$ cat src/rtl/nlfsr3_ctrl.sv
// Sequencer for an NLFSR3 keystream core: seed load, tweaked init rounds, then packed keystream output.
// Latency: first word OUT_W+1 cycles after RUN entry; stalls the NLFSR while a full word waits on ks_ready.
module nlfsr3_ctrl #(
    parameter int INIT_ROUNDS = 24,
    parameter int OUT_W       = 8
) (
    input  logic             clk,
    input  logic             rst,
    input  logic             start,
    input  logic             stop,
    input  logic [29:0]      seed,
    input  logic [4:0]       tk_in,
    output logic             load,
    output logic             init,
    output logic             nlfsr3_ce,
    output logic [4:0]       d3,
    output logic [4:0]       tk,
    input  logic             o_warbler,
    output logic [OUT_W-1:0] ks_data,
    output logic             ks_valid,
    input  logic             ks_ready,
    output logic             busy
);

    typedef enum logic [1:0] {ST_IDLE, ST_LOAD, ST_INIT, ST_RUN} state_t;

    state_t           state;
    logic [24:0]      seed_sr;
    logic [4:0]       tk_q;
    logic [2:0]       lcnt;
    logic [7:0]       rcnt;
    logic [OUT_W-1:0] col;
    logic [5:0]       cnt;

    logic             full;
    logic             xfer;
    logic [OUT_W-1:0] col_n;
    logic [5:0]       cnt_n;
    logic             vld_n;

    // Collector next-state: a word handover and a new bit can happen in the same cycle.
    always_comb begin
        full  = (cnt == 6'(OUT_W));
        xfer  = full && (!ks_valid || ks_ready);
        col_n = col;
        cnt_n = cnt;
        if (xfer) begin
            col_n = '0;
            cnt_n = 6'd0;
        end
        if (nlfsr3_ce) begin
            col_n = {col_n[OUT_W-2:0], o_warbler};
            cnt_n = cnt_n + 6'd1;
        end
        vld_n = xfer ? 1'b1 : (ks_ready ? 1'b0 : ks_valid);
    end

    always_ff @(posedge clk or posedge rst) begin
        if (rst) begin
            state     <= ST_IDLE;
            seed_sr   <= '0;
            tk_q      <= '0;
            lcnt      <= '0;
            rcnt      <= '0;
            col       <= '0;
            cnt       <= '0;
            load      <= 1'b0;
            init      <= 1'b0;
            nlfsr3_ce <= 1'b0;
            d3        <= '0;
            tk        <= '0;
            ks_data   <= '0;
            ks_valid  <= 1'b0;
            busy      <= 1'b0;
        end else if (stop) begin
            state     <= ST_IDLE;
            lcnt      <= '0;
            rcnt      <= '0;
            col       <= '0;
            cnt       <= '0;
            load      <= 1'b0;
            init      <= 1'b0;
            nlfsr3_ce <= 1'b0;
            d3        <= '0;
            tk        <= '0;
            ks_valid  <= 1'b0;
            busy      <= 1'b0;
        end else begin
            case (state)
                ST_IDLE: begin
                    if (start) begin
                        state     <= ST_LOAD;
                        seed_sr   <= seed[29:5];
                        tk_q      <= tk_in;
                        lcnt      <= '0;
                        load      <= 1'b1;
                        nlfsr3_ce <= 1'b1;
                        d3        <= seed[4:0];
                        busy      <= 1'b1;
                    end
                end
                ST_LOAD: begin
                    if (lcnt == 3'd5) begin
                        state <= ST_INIT;
                        rcnt  <= '0;
                        load  <= 1'b0;
                        d3    <= '0;
                        init  <= 1'b1;
                        tk    <= tk_q;
                    end else begin
                        lcnt    <= lcnt + 3'd1;
                        d3      <= seed_sr[4:0];
                        seed_sr <= seed_sr >> 5;
                    end
                end
                ST_INIT: begin
                    if (rcnt == 8'(INIT_ROUNDS - 1)) begin
                        state <= ST_RUN;
                        init  <= 1'b0;
                        tk    <= '0;
                        col   <= '0;
                        cnt   <= '0;
                    end else begin
                        rcnt <= rcnt + 8'd1;
                    end
                end
                ST_RUN: begin
                    col      <= col_n;
                    cnt      <= cnt_n;
                    ks_valid <= vld_n;
                    if (xfer) begin
                        ks_data <= col;
                    end
                    // Pause the NLFSR before a bit could arrive with nowhere to go.
                    nlfsr3_ce <= !((cnt_n == 6'(OUT_W)) && vld_n);
                end
                default: state <= ST_IDLE;
            endcase
        end
    end

endmodule

$ cat config.mk
export PLATFORM = asap7
export DESIGN_NAME = nlfsr3_ctrl
export DESIGN_NICKNAME = d
export VERILOG_FILES = /design/src/rtl/nlfsr3_ctrl.sv
export SDC_FILE = /design/constraint.sdc
export NUM_CORES = 1
export LEC_CHECK = 0
export ABC_AREA = 1
export BUFFER_PORTS_ARGS = -buffer_cell BUFx2_ASAP7_75t_R
export CORE_UTILIZATION = 49
export CORNER = BC
export DETAILED_ROUTE_END_ITERATION = 10
export PLACE_DENSITY = 0.75
export SYNTH_ARGS = -nofsm -noshare
export SYNTH_HDL_FRONTEND = slang
export SYNTH_SLANG_ARGS = --single-unit
$ cat constraint.sdc
# times in ps, capacitances in fF
create_clock -name clk -period 200 [get_ports clk]
set_clock_uncertainty 20 [all_clocks]
set_input_delay 40 -clock clk [delete_from_list [all_inputs] [get_ports clk]]
set_output_delay 40 -clock clk [all_outputs]
set_load 2 [all_outputs]
### Word level (Yosys, flattened, before mapping)

Index checks and enable logic that the tools add are counted.

* register bits: 80
* output and inout bits: 23
* word-level logic and storage cells: 113

* add/subtract/negate cells: 3
* equal/unequal tests: 15
* muxes and demuxes: 50
* bitwise logic cells: 1
* reduce and logical (&&, ||, !) cells: 28

Operators with widths (number)
* two-way mux 8 bit: 7
* two-way mux 25 bit: 2
* case mux 25 bit (2 select lines): 1
* case mux 8 bit (2 select lines): 2
* two-way mux 5 bit: 6
* two-way mux 6 bit: 4
* AND reduction 3 bit: 7
* case mux 5 bit (2 select lines): 2
* != test 3 bit, second input constant: 5
* two-way mux 1 bit: 13
* == test 6 x 4 -> 1 bit, second input constant: 2
* case mux 6 bit (2 select lines): 1
* nonzero test 3 bit: 4
* two-way mux 3 bit: 3
* adder 8 x 1 -> 8 bit, second input constant: 1
* == test 8 x 5 -> 1 bit, second input constant: 1
* two-way mux 2 bit: 4
* AND reduction 2 bit: 4
* AND reduction 4 bit: 2
* nonzero test 2 bit: 4
* adder 6 x 1 -> 6 bit, second input constant: 1
* case mux 1 bit (2 select lines): 3
* case mux 2 bit (3 select lines): 1
* case mux 3 bit (2 select lines): 1
* other kinds (12): 16

### Depth between registers and ports, before layout

Gate-level depths: netlist of the first run.

* word-level depth: 11
* mapped depth: 9

### Worst setup path before layout of the first run

OpenSTA, ideal clock, no wires.

* path type: register to register
* start point: register rcnt[0]
* end point: register col[4]
* setup time: 15.3 ps
* data arrival time: 175.5 ps
* required time: 164.7 ps
* slack: -10.8 ps
* cell stages (with the launch flop): 10
* path buffers: 0
* clock period less this slack: 210.8 ps
* path through: DFFASRHQNx1 NOR2x2 NAND2x2 NOR2x2 NAND2x2 AND2x4 NOR2x2 INVx3 NOR2x2 OAI21x1

* word-level cells in the longest chain between the ends: 3

Ends and longest elaborated chain
* start, declared: line 31 `logic [7:0] rcnt;`
* start signal, assigned: line 124 `rcnt <= rcnt + 8'd1;`
* == test 8 x 5 -> 1 bit: line 117 `if (rcnt == 8'(INIT_ROUNDS - 1)) begin`
* != test 3 bit (no source line)
* AND reduction 2 bit (no source line)
* end signal, assigned: line 128 `col <= col_n;`
* end, declared: line 32 `logic [OUT_W-1:0] col;`

Every way passes these cells.
A chain may end at the register's enable or synchronous reset.

### Worst setup path after layout of the first run

* start point: register rcnt[1]
* end point: register col[2]

The elaborated chain is that of the path after synthesis.

==> results of run 1 <==
==> cell usage after synthesis (2+ instances only) <==
cell type	instances	area, um^2
AO21x1	63	5.511
OR4x1	7	0.7144
OR2x2	4	0.3499
OAI21x1	21	2.449
NAND2x2	5	0.7290
XNOR2x2	3	0.4811
DFFASRHQNx1	80	30.33
NAND2x1	16	1.400
BUFx2	7	0.5103
XOR2x2	6	0.9623
BUFx3	8	0.6998
INVx2	4	0.2333
NOR2x1	73	6.386
AOI21x1	4	0.4666
AO221x1	2	0.2916
AO21x2	3	0.3062
NOR3x1	4	0.6415
OAI22x1	6	0.8748
OA21x2	8	0.8165
INVx3	4	0.2916
AO22x1	7	0.9185
OR5x1	2	0.2333
INVx1	52	2.274
NOR2x2	4	0.5832
AND3x1	13	1.137
OA22x2	3	0.4374
AO32x1	5	0.5832
AND2x2	10	0.8748
==> cell families (layout without fill, tap and decap cells) <==
group                     count (synthesis)  count (layout)  synth area share [%]
and+or+nand+nor                         143             145                 22.14
AOI/OAI and AO/OA                       123             123                 20.42
DFF                                      80              80                 48.48
buffers and inverters                    76             246                 6.573
xor gates and xnor gates                  9               9                 2.308
other                                     1              80               0.06993
==> flip-flops by register name, summed over array words and instances, names as in the netlist, 2 cells and up <==
name	flops
tk_q	5
seed_sr	25
ks_data	8
d3	5
col	8
cnt	6
rcnt	8
tk	5
lcnt	3
state	2
==> metrics by stage <==
| stage | total power [mW] | utilization (%) | area (um^2) | instances |
|---|---|---|---|---|
| floorplan | 1.125 | - | 66.38 | 511 |
| global placement | 1.240 | 61.80 | 76.84 | 692 |
| detailed placement | 1.246 | 61.80 | 76.84 | 692 |
| CTS | 1.672 | 66.25 | 82.38 | 757 |
| global route | 1.740 | 67.14 | 83.49 | 765 |
| finish | 1.683 | 67.14 | 83.49 | 765 |
==> how the worst min path moves through the flow <==
stage,startpoint,endpoint,slack [ps]
floorplan,init$_DFFE_PP0P_,init$_DFFE_PP0P_,17
global placement,tk[1]$_DFFE_PP0P_,tk[1]$_DFFE_PP0P_,18
detailed placement,init$_DFFE_PP0P_,init$_DFFE_PP0P_,18
CTS,o_warbler,col[0]$_DFFE_PP0P_,0.5
global route,tk_in[0],tk_q[0]$_DFFE_PP0P_,4
finish,tk_in[0],tk_q[0]$_DFFE_PP0P_,7
==> power by group through the flow <==
stage,clock [mW],sequential (mW),combinational (mW)
2_1_floorplan,0,0.682,0.443
3_3_place_gp,0,0.680,0.560
3_5_place_dp,0,0.681,0.565
4_1_cts,0.408,0.668,0.596
5_1_grt,0.423,0.673,0.644
6_report,0.401,0.668,0.614
==> final cells by class <==
type                       count  area (um^2)  share of cell area, %
timing repair inverter         1      0.05832                0.06986
tie                           80        3.499                  4.191
timing repair buffer         170        14.00                  16.77
multi-input combinational    277        28.52                  34.16
tap                           82        2.391                  2.864
clock buffer                  12        1.560                  1.869
clock inverter                 2       0.1458                 0.1746
sequential                    80        30.33                  36.33
inverter                      61        2.989                  3.580
==> what timing repair did <==
item / 4_1_cts / 5_1_grt
resized for setup: 2 / 12
setup buffers: 4 / 1
gates cloned: 2 / 4
setup endpoints to repair: 26 / 51
hold endpoints to repair: 50 / 3
pin swaps: 2 / 10
hold buffers: 45 / 3
==> critical path: stages (launching register included) <==
cell	delay, ps
DFFASRHQNx1	50
NOR2x2	15
NAND2x2	12
NOR2x2	11
NAND2x2	12
AND2x4	16
NOR2x2	12
INVx4	11
NOR2x2	14
OAI21x1	10
==> cell usage in the layout, fill, tap and decap left out, types with 6 or more instances in the layout <==
cell         Yosys  final
BUFx2            7    111
DFFASRHQNx1     80     80
TIEHIx1          1     80
NOR2x1          73     73
AO21x1          63     63
BUFx3            8     49
INVx1           52     47
OAI21x1         21     21
NAND2x1         16     15
INVx2            4     10
AND3x1          13     10
BUFx4            0     10
AND2x2          10      9
OA21x2           8      8
NAND2x2          5      7
AO22x1           7      7
OR4x1            7      7
XOR2x2           6      6
OAI22x1          6      6
BUFx6f           0      6
==> per-layer routing <==
| metal | vias up | GRT usage, % |
|---|---|---|
| M1 | 1833 | - |
| M2 | 2539 | 17.58 |
| M3 | 250 | 17.49 |
| M4 | 50 | 2.775 |
| M5 | 0 | 3.247 |
| M6 | 0 | 0 |
| M7 | - | 0 |
==> results_dict.tcl, run 1 <==
set metrics [dict create \
    postSynthCellCount 432 \
    wirelength_um 1184 \
    powerDensity_nw_per_um2 20150 \
    ir_drop_mv 9.433 \
    timing.final.crit_share_pct 99.73 \
    postSynth.asyncResetShare_pct 100.0 \
    drc_errors 0 \
    tightest_slew_ps 75.07 \
    ioPinCount 64 \
    grt_setup_unrepaired "true" \
    syn_area_um2 62.55 \
    die_h_um 13.30 \
    maxCapViolCount 0 \
    avgSynthCellArea_um2 0.1448 \
    die_w_um 13.30 \
    first_global_vias 4365 \
    hold_viol 0 \
    m4_length_um 105 \
    n_antenna_cell 0 \
    worst_slack_ps 0.5376 \
    overflow 0 \
    dr_total_vias 4672 \
    synth-seq-cells 80 \
    maxUsedRoutingLayer "M5" \
    layout.nets 721 \
    clock_latency_ps 47 \
    finalCriticalPeriod_ps 199.5 \
    cts_max_level 3 \
    cts_buffers 9 \
    pwr-share-seq_pct 39.7 \
    p_switching_mw 0.5853 \
    clock_path_buffers 2 \
    critical_path_class "flop to flop" \
    ant_nets 0 \
    slew_headroom_pct 76.54 \
    via_per_inst 6.107 \
    grt_use_total_pct 8.352 \
    clock_sinks 80 \
    synth_cell_types 36 \
    ys.flop_type "DFFASRHQNx1" \
    wirelength_m2_um 410 \
    reg2reg_depth 9 \
    p_clk_share_pct 23.8 \
    drive_above_1_share_pct 37.34 \
    portBuffers 63 \
    num-fill-cells 624 \
    r2r-end "col[2]$_DFFE_PP0P_" \
    ff2ff_setup_slack_ps 0.5 \
    rr_startpoint "rcnt[1]$_DFFE_PP0P_" \
    wl_per_cell_um 1.548 \
    wl_m3_um 617 \
    syn_to_final_growth_pct 33.47 \
    whs_ps 7.295 \
    clk_pin_slew_ps 18 \
    drtPass1Iterations 4 \
    rows 41 \
    status "finished, final reports clean" \
    cp-start-kind "flop" \
    drtIter0Drc 72 \
    crit_arrival_ps 212 \
    p_leak_nw 42.27 \
    grt_pass1_wl_um 1949 \
    setup_tns_ps 0 \
    p_int_mw 1.097 \
    tritoncts "built" \
    path_max_fanout 5 \
    startpoint "rcnt[1]$_DFFE_PP0P_" \
    grt_max_degree 28 \
    hpwlAfterDp_um 853.9 \
    die_area_um2 176.8 \
    crit_end "col[2]$_DFFE_PP0P_" \
    setup_violations 0 \
    required_ps 213 \
    yosys_warnings 1 \
    hold_path.class "input pin to flop" \
    clock-root-buffer "BUFx4" \
    final_max_slew_viol_count 0 \
    sw_frac_of_total_pct 34.78 \
    dp_slack_ps -1.179 \
    worstHoldPathCells 4 \
    gp_congestion 0.5351 \
    max_freq_mhz 5013 \
    critPathCaptureType "flop" \
    start_util_pct 50.30 \
    yosysSeqAreaShare_pct 48.48 \
    comb_power_share_pct 36.5 \
    core-area_um2 124.3 \
]
Note: power is estimated with default switching activity, not from simulation.
==> run 2, diff against run 1 <==
--- a/config.mk
+++ b/config.mk
@@ -5,7 +5,6 @@
 export SDC_FILE = /design/constraint.sdc
 export NUM_CORES = 1
 export LEC_CHECK = 0
-export ABC_AREA = 1
 export BUFFER_PORTS_ARGS = -buffer_cell BUFx2_ASAP7_75t_R
 export CORE_UTILIZATION = 49
 export CORNER = BC
==> run 2 against run 1 <==
Net effect:
- the run now ends with negative setup slack unresolved
- combinational power fell by 52%
- first-iteration DRC count rose by 51%
- non-clock buffer count rose by 8
- critical endpoint is now seed_sr[5]$_DFFE_PP0P_
==> results_dict.tcl, run 2 <==
set metrics [dict create \
    hp-start "o_warbler" \
    largest_reg_flops 25 \
    hold_path.class "input pin to flop" \
    p_leak_nw 43.52 \
    first_global_vias 4482 \
    postSynth.asyncResetShare_pct 100.0 \
    max_freq_mhz 4826 \
    top_register "seed_sr" \
    p_switching_mw 0.3860 \
    yosys_warnings 1 \
    die_w_um 13.07 \
    p_int_mw 0.8449 \
    clock_sinks 80 \
    cts_max_level 3 \
    status "finished, violations left" \
    timing.final.crit_share_pct 103.6 \
    reg2reg_depth 7 \
    ff2ff_setup_slack_ps -7 \
    clock_latency_ps 47 \
    slew_headroom_pct 74.09 \
    synth_area_leaders "DFFASRHQNx1, OA21x2, NAND2x1" \
    grt_max_degree 28 \
    comb_power_share_pct 23.9 \
    post-synth-top-area-fraction_pct 50.50 \
    powerDensity_nw_per_um2 15170 \
    maxCapViolCount 0 \
    yosysSeqAreaShare_pct 50.50 \
    sw_frac_of_total_pct 31.36 \
    worst_slack_ps -7.191 \
    ys.flop_type "DFFASRHQNx1" \
    ir_drop_mv 6.973 \
    fin_cells 733 \
    critPathCaptureType "flop" \
    critical_path_class "flop to flop" \
    required_ps 214 \
    post-synth-top-count-cell "DFFASRHQNx1" \
    synth_commonest_cells "DFFASRHQNx1, INVx1, OA21x2, NAND2x1, AO21x1" \
    cts_buffers 9 \
    syn_to_final_growth_pct 35.08 \
    ant_nets 0 \
    tritoncts "built" \
    final_common_cell "BUFx2" \
    synth-seq-cells 80 \
    crit_arrival_ps 221 \
    clock-root-buffer "BUFx4" \
    gp_congestion 0.5495 \
    clock_path_buffers 2 \
    wirelength_um 1147 \
    rr_startpoint "state[0]$_DFFE_PP0P_" \
    hold_path_end "col[0]$_DFFE_PP0P_" \
    path_max_fanout 27 \
    drc_errors 0 \
    synth_top_area_cell "DFFASRHQNx1" \
    grt_pass1_wl_um 1973 \
    syn_area_um2 60.06 \
    die_h_um 13.07 \
    fin_area_um2 81.12 \
    rows 40 \
    ioPinCount 64 \
    core-area_um2 119.0 \
    pwr-share-seq_pct 43.3 \
    synth_cell_types 31 \
    violations "negative setup slack" \
    via_per_inst 6.304 \
    drtIter0Drc 109 \
    layout_common_cells "BUFx2, DFFASRHQNx1, TIEHIx1" \
    dr_total_vias 4621 \
    grt_setup_unrepaired "true" \
    whs_ps 2.263 \
    start_util_pct 50.48 \
    hpwlAfterDp_um 846 \
    placed_cells 660 \
    n_antenna_cell 0 \
    tightest_slew_ps 82.90 \
    r2r-end "seed_sr[5]$_DFFE_PP0P_" \
    setup_violations 21 \
    drtPass1Iterations 4 \
    portBuffers 63 \
    cp-start-kind "flop" \
    avgSynthCellArea_um2 0.1487 \
    finalCriticalPeriod_ps 207.2 \
    postPlaceCellArea_um2 74.56 \
    layout.nets 689 \
    hold_viol 0 \
    overflow 0 \
    wl_per_cell_um 1.565 \
    die_area_um2 170.8 \
    clk_pin_slew_ps 19 \
    drive_above_1_share_pct 41.04 \
    grt_use_total_pct 8.921 \
    p_clk_share_pct 32.8 \
    final_max_slew_viol_count 0 \
    worstHoldPathCells 5 \
    postSynthCellCount 404 \
]
==> run 2: cell families (layout without fill, tap and decap cells) <==
logic type	Yosys count	in the layout	synth area share (%)
AO/OA/AOI/OAI	122	123	22.51
flip-flops	80	80	50.50
AND/OR/NAND/NOR	126	126	19.08
XOR/XNOR	4	4	1.068
other	1	80	0.07283
buffers and inverters	71	240	6.773
==> run 2: layer usage <==
metal | track usage (%) | wire length, um | vias up
M1 | - | - | 1795
M2 | 19.10 | 403 | 2490
M3 | 18.20 | 578 | 287
M4 | 3.667 | 116 | 49
M5 | 2.926 | 48 | 0
M6 | 0 | 0 | 0
M7 | 0 | 0 | -
==> run 2: power by group through the flow <==
stage | Sequential [mW] | Clock, mW | Combinational (mW)
floorplan | 0.545 | 0 | 0.205
global placement | 0.547 | 0 | 0.259
detailed placement | 0.547 | 0 | 0.262
CTS | 0.534 | 0.405 | 0.290
global route | 0.536 | 0.425 | 0.308
finish | 0.534 | 0.404 | 0.294
==> run 2: cell type report <==
type | count | area, um^2
Fill cell | 596 | 37.85
Sequential cell | 80 | 30.33
Multi-Input combinational cell | 253 | 26.30
Timing Repair Buffer | 178 | 14.78
Tie cell | 80 | 3.499
Tap cell | 80 | 2.333
Inverter | 46 | 2.114
Clock buffer | 12 | 1.458
Clock inverter | 4 | 0.3062
==> run 2: repair_timing <==
item | 4_1_cts | 5_1_grt
endpoints found under the setup margin | 38 | 49
pin swaps | 2 | 5
cloned | 1 | 0
endpoints found under the hold margin | 56 | 0
hold buffers | 50 | 0
gates resized for setup | 4 | 9
setup buffers | 4 | 2
==> run 2: metrics by stage <==
step	total power [mW]	TNS (ps)	utilization [%]	setup slack (ps)
after floorplan	0.7492	-82.22	-	-17.25
after global routing	1.269	-228.2	68.19	-11.29
after global placement	0.8056	-8.303	62.67	-3.280
final	1.231	-87.89	68.19	-7.191
after detailed placement	0.8092	-23.96	62.67	-5.924
after CTS	1.229	-64.94	67.76	-4.885
==> run 2: worst max-delay path: stages, from the launching register on <==
cell and delay, ps:
DFFASRHQNx1 44, BUFx3 17, INVx2 6, AND4x1 16, OR4x1 31, BUFx10 25
NAND2x1 14, OA21x2 17
==> run 2: worst max-delay path by stage <==
| stage | start | to | cells past startpoint |
|---|---|---|---|
| global route | state[0]$_DFFE_PP0P_ | seed_sr[5]$_DFFE_PP0P_ | 7 |
| detailed placement | state[0]$_DFFE_PP0P_ | rcnt[6]$_DFFE_PP0P_ | 5 |
| floorplan | rcnt[3]$_DFFE_PP0P_ | rcnt[7]$_DFFE_PP0P_ | 6 |
| finish | state[0]$_DFFE_PP0P_ | seed_sr[5]$_DFFE_PP0P_ | 7 |
| CTS | state[0]$_DFFE_PP0P_ | seed_sr[5]$_DFFE_PP0P_ | 7 |
| global placement | state[0]$_DFFE_PP0P_ | rcnt[6]$_DFFE_PP0P_ | 5 |
==> run 3, diff against run 2 <==
--- a/config.mk
+++ b/config.mk
@@ -13,3 +13,4 @@
 export SYNTH_ARGS = -nofsm -noshare
 export SYNTH_HDL_FRONTEND = slang
 export SYNTH_SLANG_ARGS = --single-unit
+export TNS_END_PERCENT = 20
==> run 3 against run 2 <==
Net effect:
- the run still ends with negative setup slack unresolved
- count of clock-buffer cells in the layout up 2
- flip-flop and latch count unchanged
- highest routed layer unchanged
- via count up 0.61%
- combinational power about the same
- largest cell class unchanged
- critical path type unchanged
- final area down 0.11%
- clock power down 3%
- sequential share of layout area about the same
==> results_dict.tcl, run 3 (synthesis gave the netlist of run 2 again) <==
set metrics [dict create \
    ioPinCount 64 \
    tightest_slew_ps 61.85 \
    die_area_um2 170.8 \
    die_h_um 13.07 \
    critical_path_class "flop to flop" \
    drtPass1Iterations 4 \
    dr_total_vias 4649 \
    drive_above_1_share_pct 41.22 \
    finalCriticalPeriod_ps 208.8 \
    p_leak_nw 43.40 \
    tritoncts "built" \
    powerDensity_nw_per_um2 15090 \
    cp-start-kind "flop" \
    hpwlAfterDp_um 836.7 \
    drc_errors 0 \
    critPathMaxStageDelay_ps 58 \
    start_util_pct 50.48 \
    clk_pin_slew_ps 18 \
    portBuffers 63 \
    overflow 0 \
    clock_path_buffers 2 \
    worst_slack_ps -8.806 \
    crit_path_cell_trace "OR5x1 > OA211x2 > OR3x1 > AOI21x1" \
    grt_use_total_pct 8.931 \
    top_register "seed_sr" \
    cts_max_level 3 \
    syn_to_final_growth_pct 34.94 \
    final_util_pct 68.11 \
    first_global_vias 4460 \
    drtIter0Drc 69 \
    violations "negative setup slack" \
    cts_buffers 9 \
    num-fill-cells 599 \
    critPathCaptureType "flop" \
    clock_sinks 80 \
    timing.final.crit_share_pct 104.4 \
    clock-root-buffer "BUFx4" \
    crit_family "simple AND/OR/NAND/NOR gates" \
    rows 40 \
    power_mw 1.223 \
    grt_pass1_wl_um 1951 \
    n_antenna_cell 0 \
    clock_latency_ps 48 \
    die_w_um 13.07 \
    grt_max_degree 41 \
    dp_slack_ps -7.790 \
    path_max_fanout 6 \
    required_ps 213 \
    critPathSlowestCell "DFFASRHQNx1" \
    final_common_cell "BUFx2" \
    gp_congestion 0.5673 \
    hold_path.class "input pin to flop" \
    max_freq_mhz 4789 \
    setup_violations 40 \
    layout_common_cells "BUFx2, DFFASRHQNx1, TIEHIx1" \
    final_max_slew_viol_count 0 \
    whs_ps 2.720 \
    layout.nets 691 \
    crit_arrival_ps 222 \
    grt_setup_unrepaired "true" \
    ir_drop_mv 6.902 \
    maxCapViolCount 0 \
    wirelength_um 1165 \
    wl_per_cell_um 1.585 \
    cp_num_buf_inv 0 \
    slew_headroom_pct 80.67 \
    via_per_inst 6.325 \
    setup_tns_ps -208.3 \
    ant_nets 0 \
    largest_reg_flops 25 \
    core-area_um2 119.0 \
    status "finished, violations left" \
    hold_viol 0 \
]
run 3: layer usage:
metal,wire length (um),GRT usage (%)
M7,0,0
M6,0,0
M5,51,3.860
M4,106,2.762
M3,601,18.27
M2,406,19.05
run 3: final timing paths:
| path | startpoint | endpoint | slack (ps) | depth (start not counted) |
|---|---|---|---|---|
| setup / recovery | state[0]$_DFFE_PP0P_ | rcnt[6]$_DFFE_PP0P_ | -9 | 4 |
| hold / removal | o_warbler | col[0]$_DFFE_PP0P_ | 3 | 5 |
| setup reg to reg | state[0]$_DFFE_PP0P_ | rcnt[6]$_DFFE_PP0P_ | -9 | 4 |
| hold reg to reg | tk_q[1]$_DFFE_PP0P_ | tk[1]$_DFFE_PP0P_ | 18 | 1 |
| max in group asynchronous | rst | col[2]$_DFFE_PP0P_ | 101 | 5 |
| min in group asynchronous | rst | seed_sr[13]$_DFFE_PP0P_ | 3 | 4 |
run 3: worst register-to-register path, delay by kind of cell (launching register included):
| kind | cells | stage delay [ps] |
|---|---|---|
| AOI/OAI and AO/OA | 2 | 50 |
| DFF | 1 | 58 |
| and+or+nand+nor | 2 | 67 |
run 3: power by group:
group | internal, mW | switching (mW) | total, mW | leakage, nW
clock network | 0.192 | 0.201 | 0.393 | 1.33
logic | 0.156 | 0.137 | 0.294 | 33.1
registers | 0.498 | 0.0386 | 0.536 | 8.96
total | 0.846 | 0.377 | 1.22 | 43.4
run 3: final cells by class:
class	instances	area, um^2	share of cell area [%]
flip-flops and latches	80	30.33	37.42
multi-input cells	253	26.03	32.12
repair buffers	180	15.00	18.51
tie cells	80	3.499	4.318
well taps	80	2.333	2.879
inverters	46	2.114	2.609
clock buffers	14	1.589	1.961
clock inverters	2	0.1458	0.1799
run 3: what timing repair did:
action | in CTS | in global routing
setup endpoints to repair | 41 | 51
setup buffers | 4 | 1
cloned | 3 | 2
pin swaps | 5 | 6
endpoints found under the hold margin | 49 | 0
hold buffers | 50 | 0
resized for setup | 9 | 9
run 3: stage by stage:
step / std cells / area [um^2]
after floorplan: 483 / 63.85
after global placement: 659 / 74.30
after detailed placement: 659 / 74.30
after CTS: 732 / 80.50
after global routing: 735 / 81.04
final: 735 / 81.04
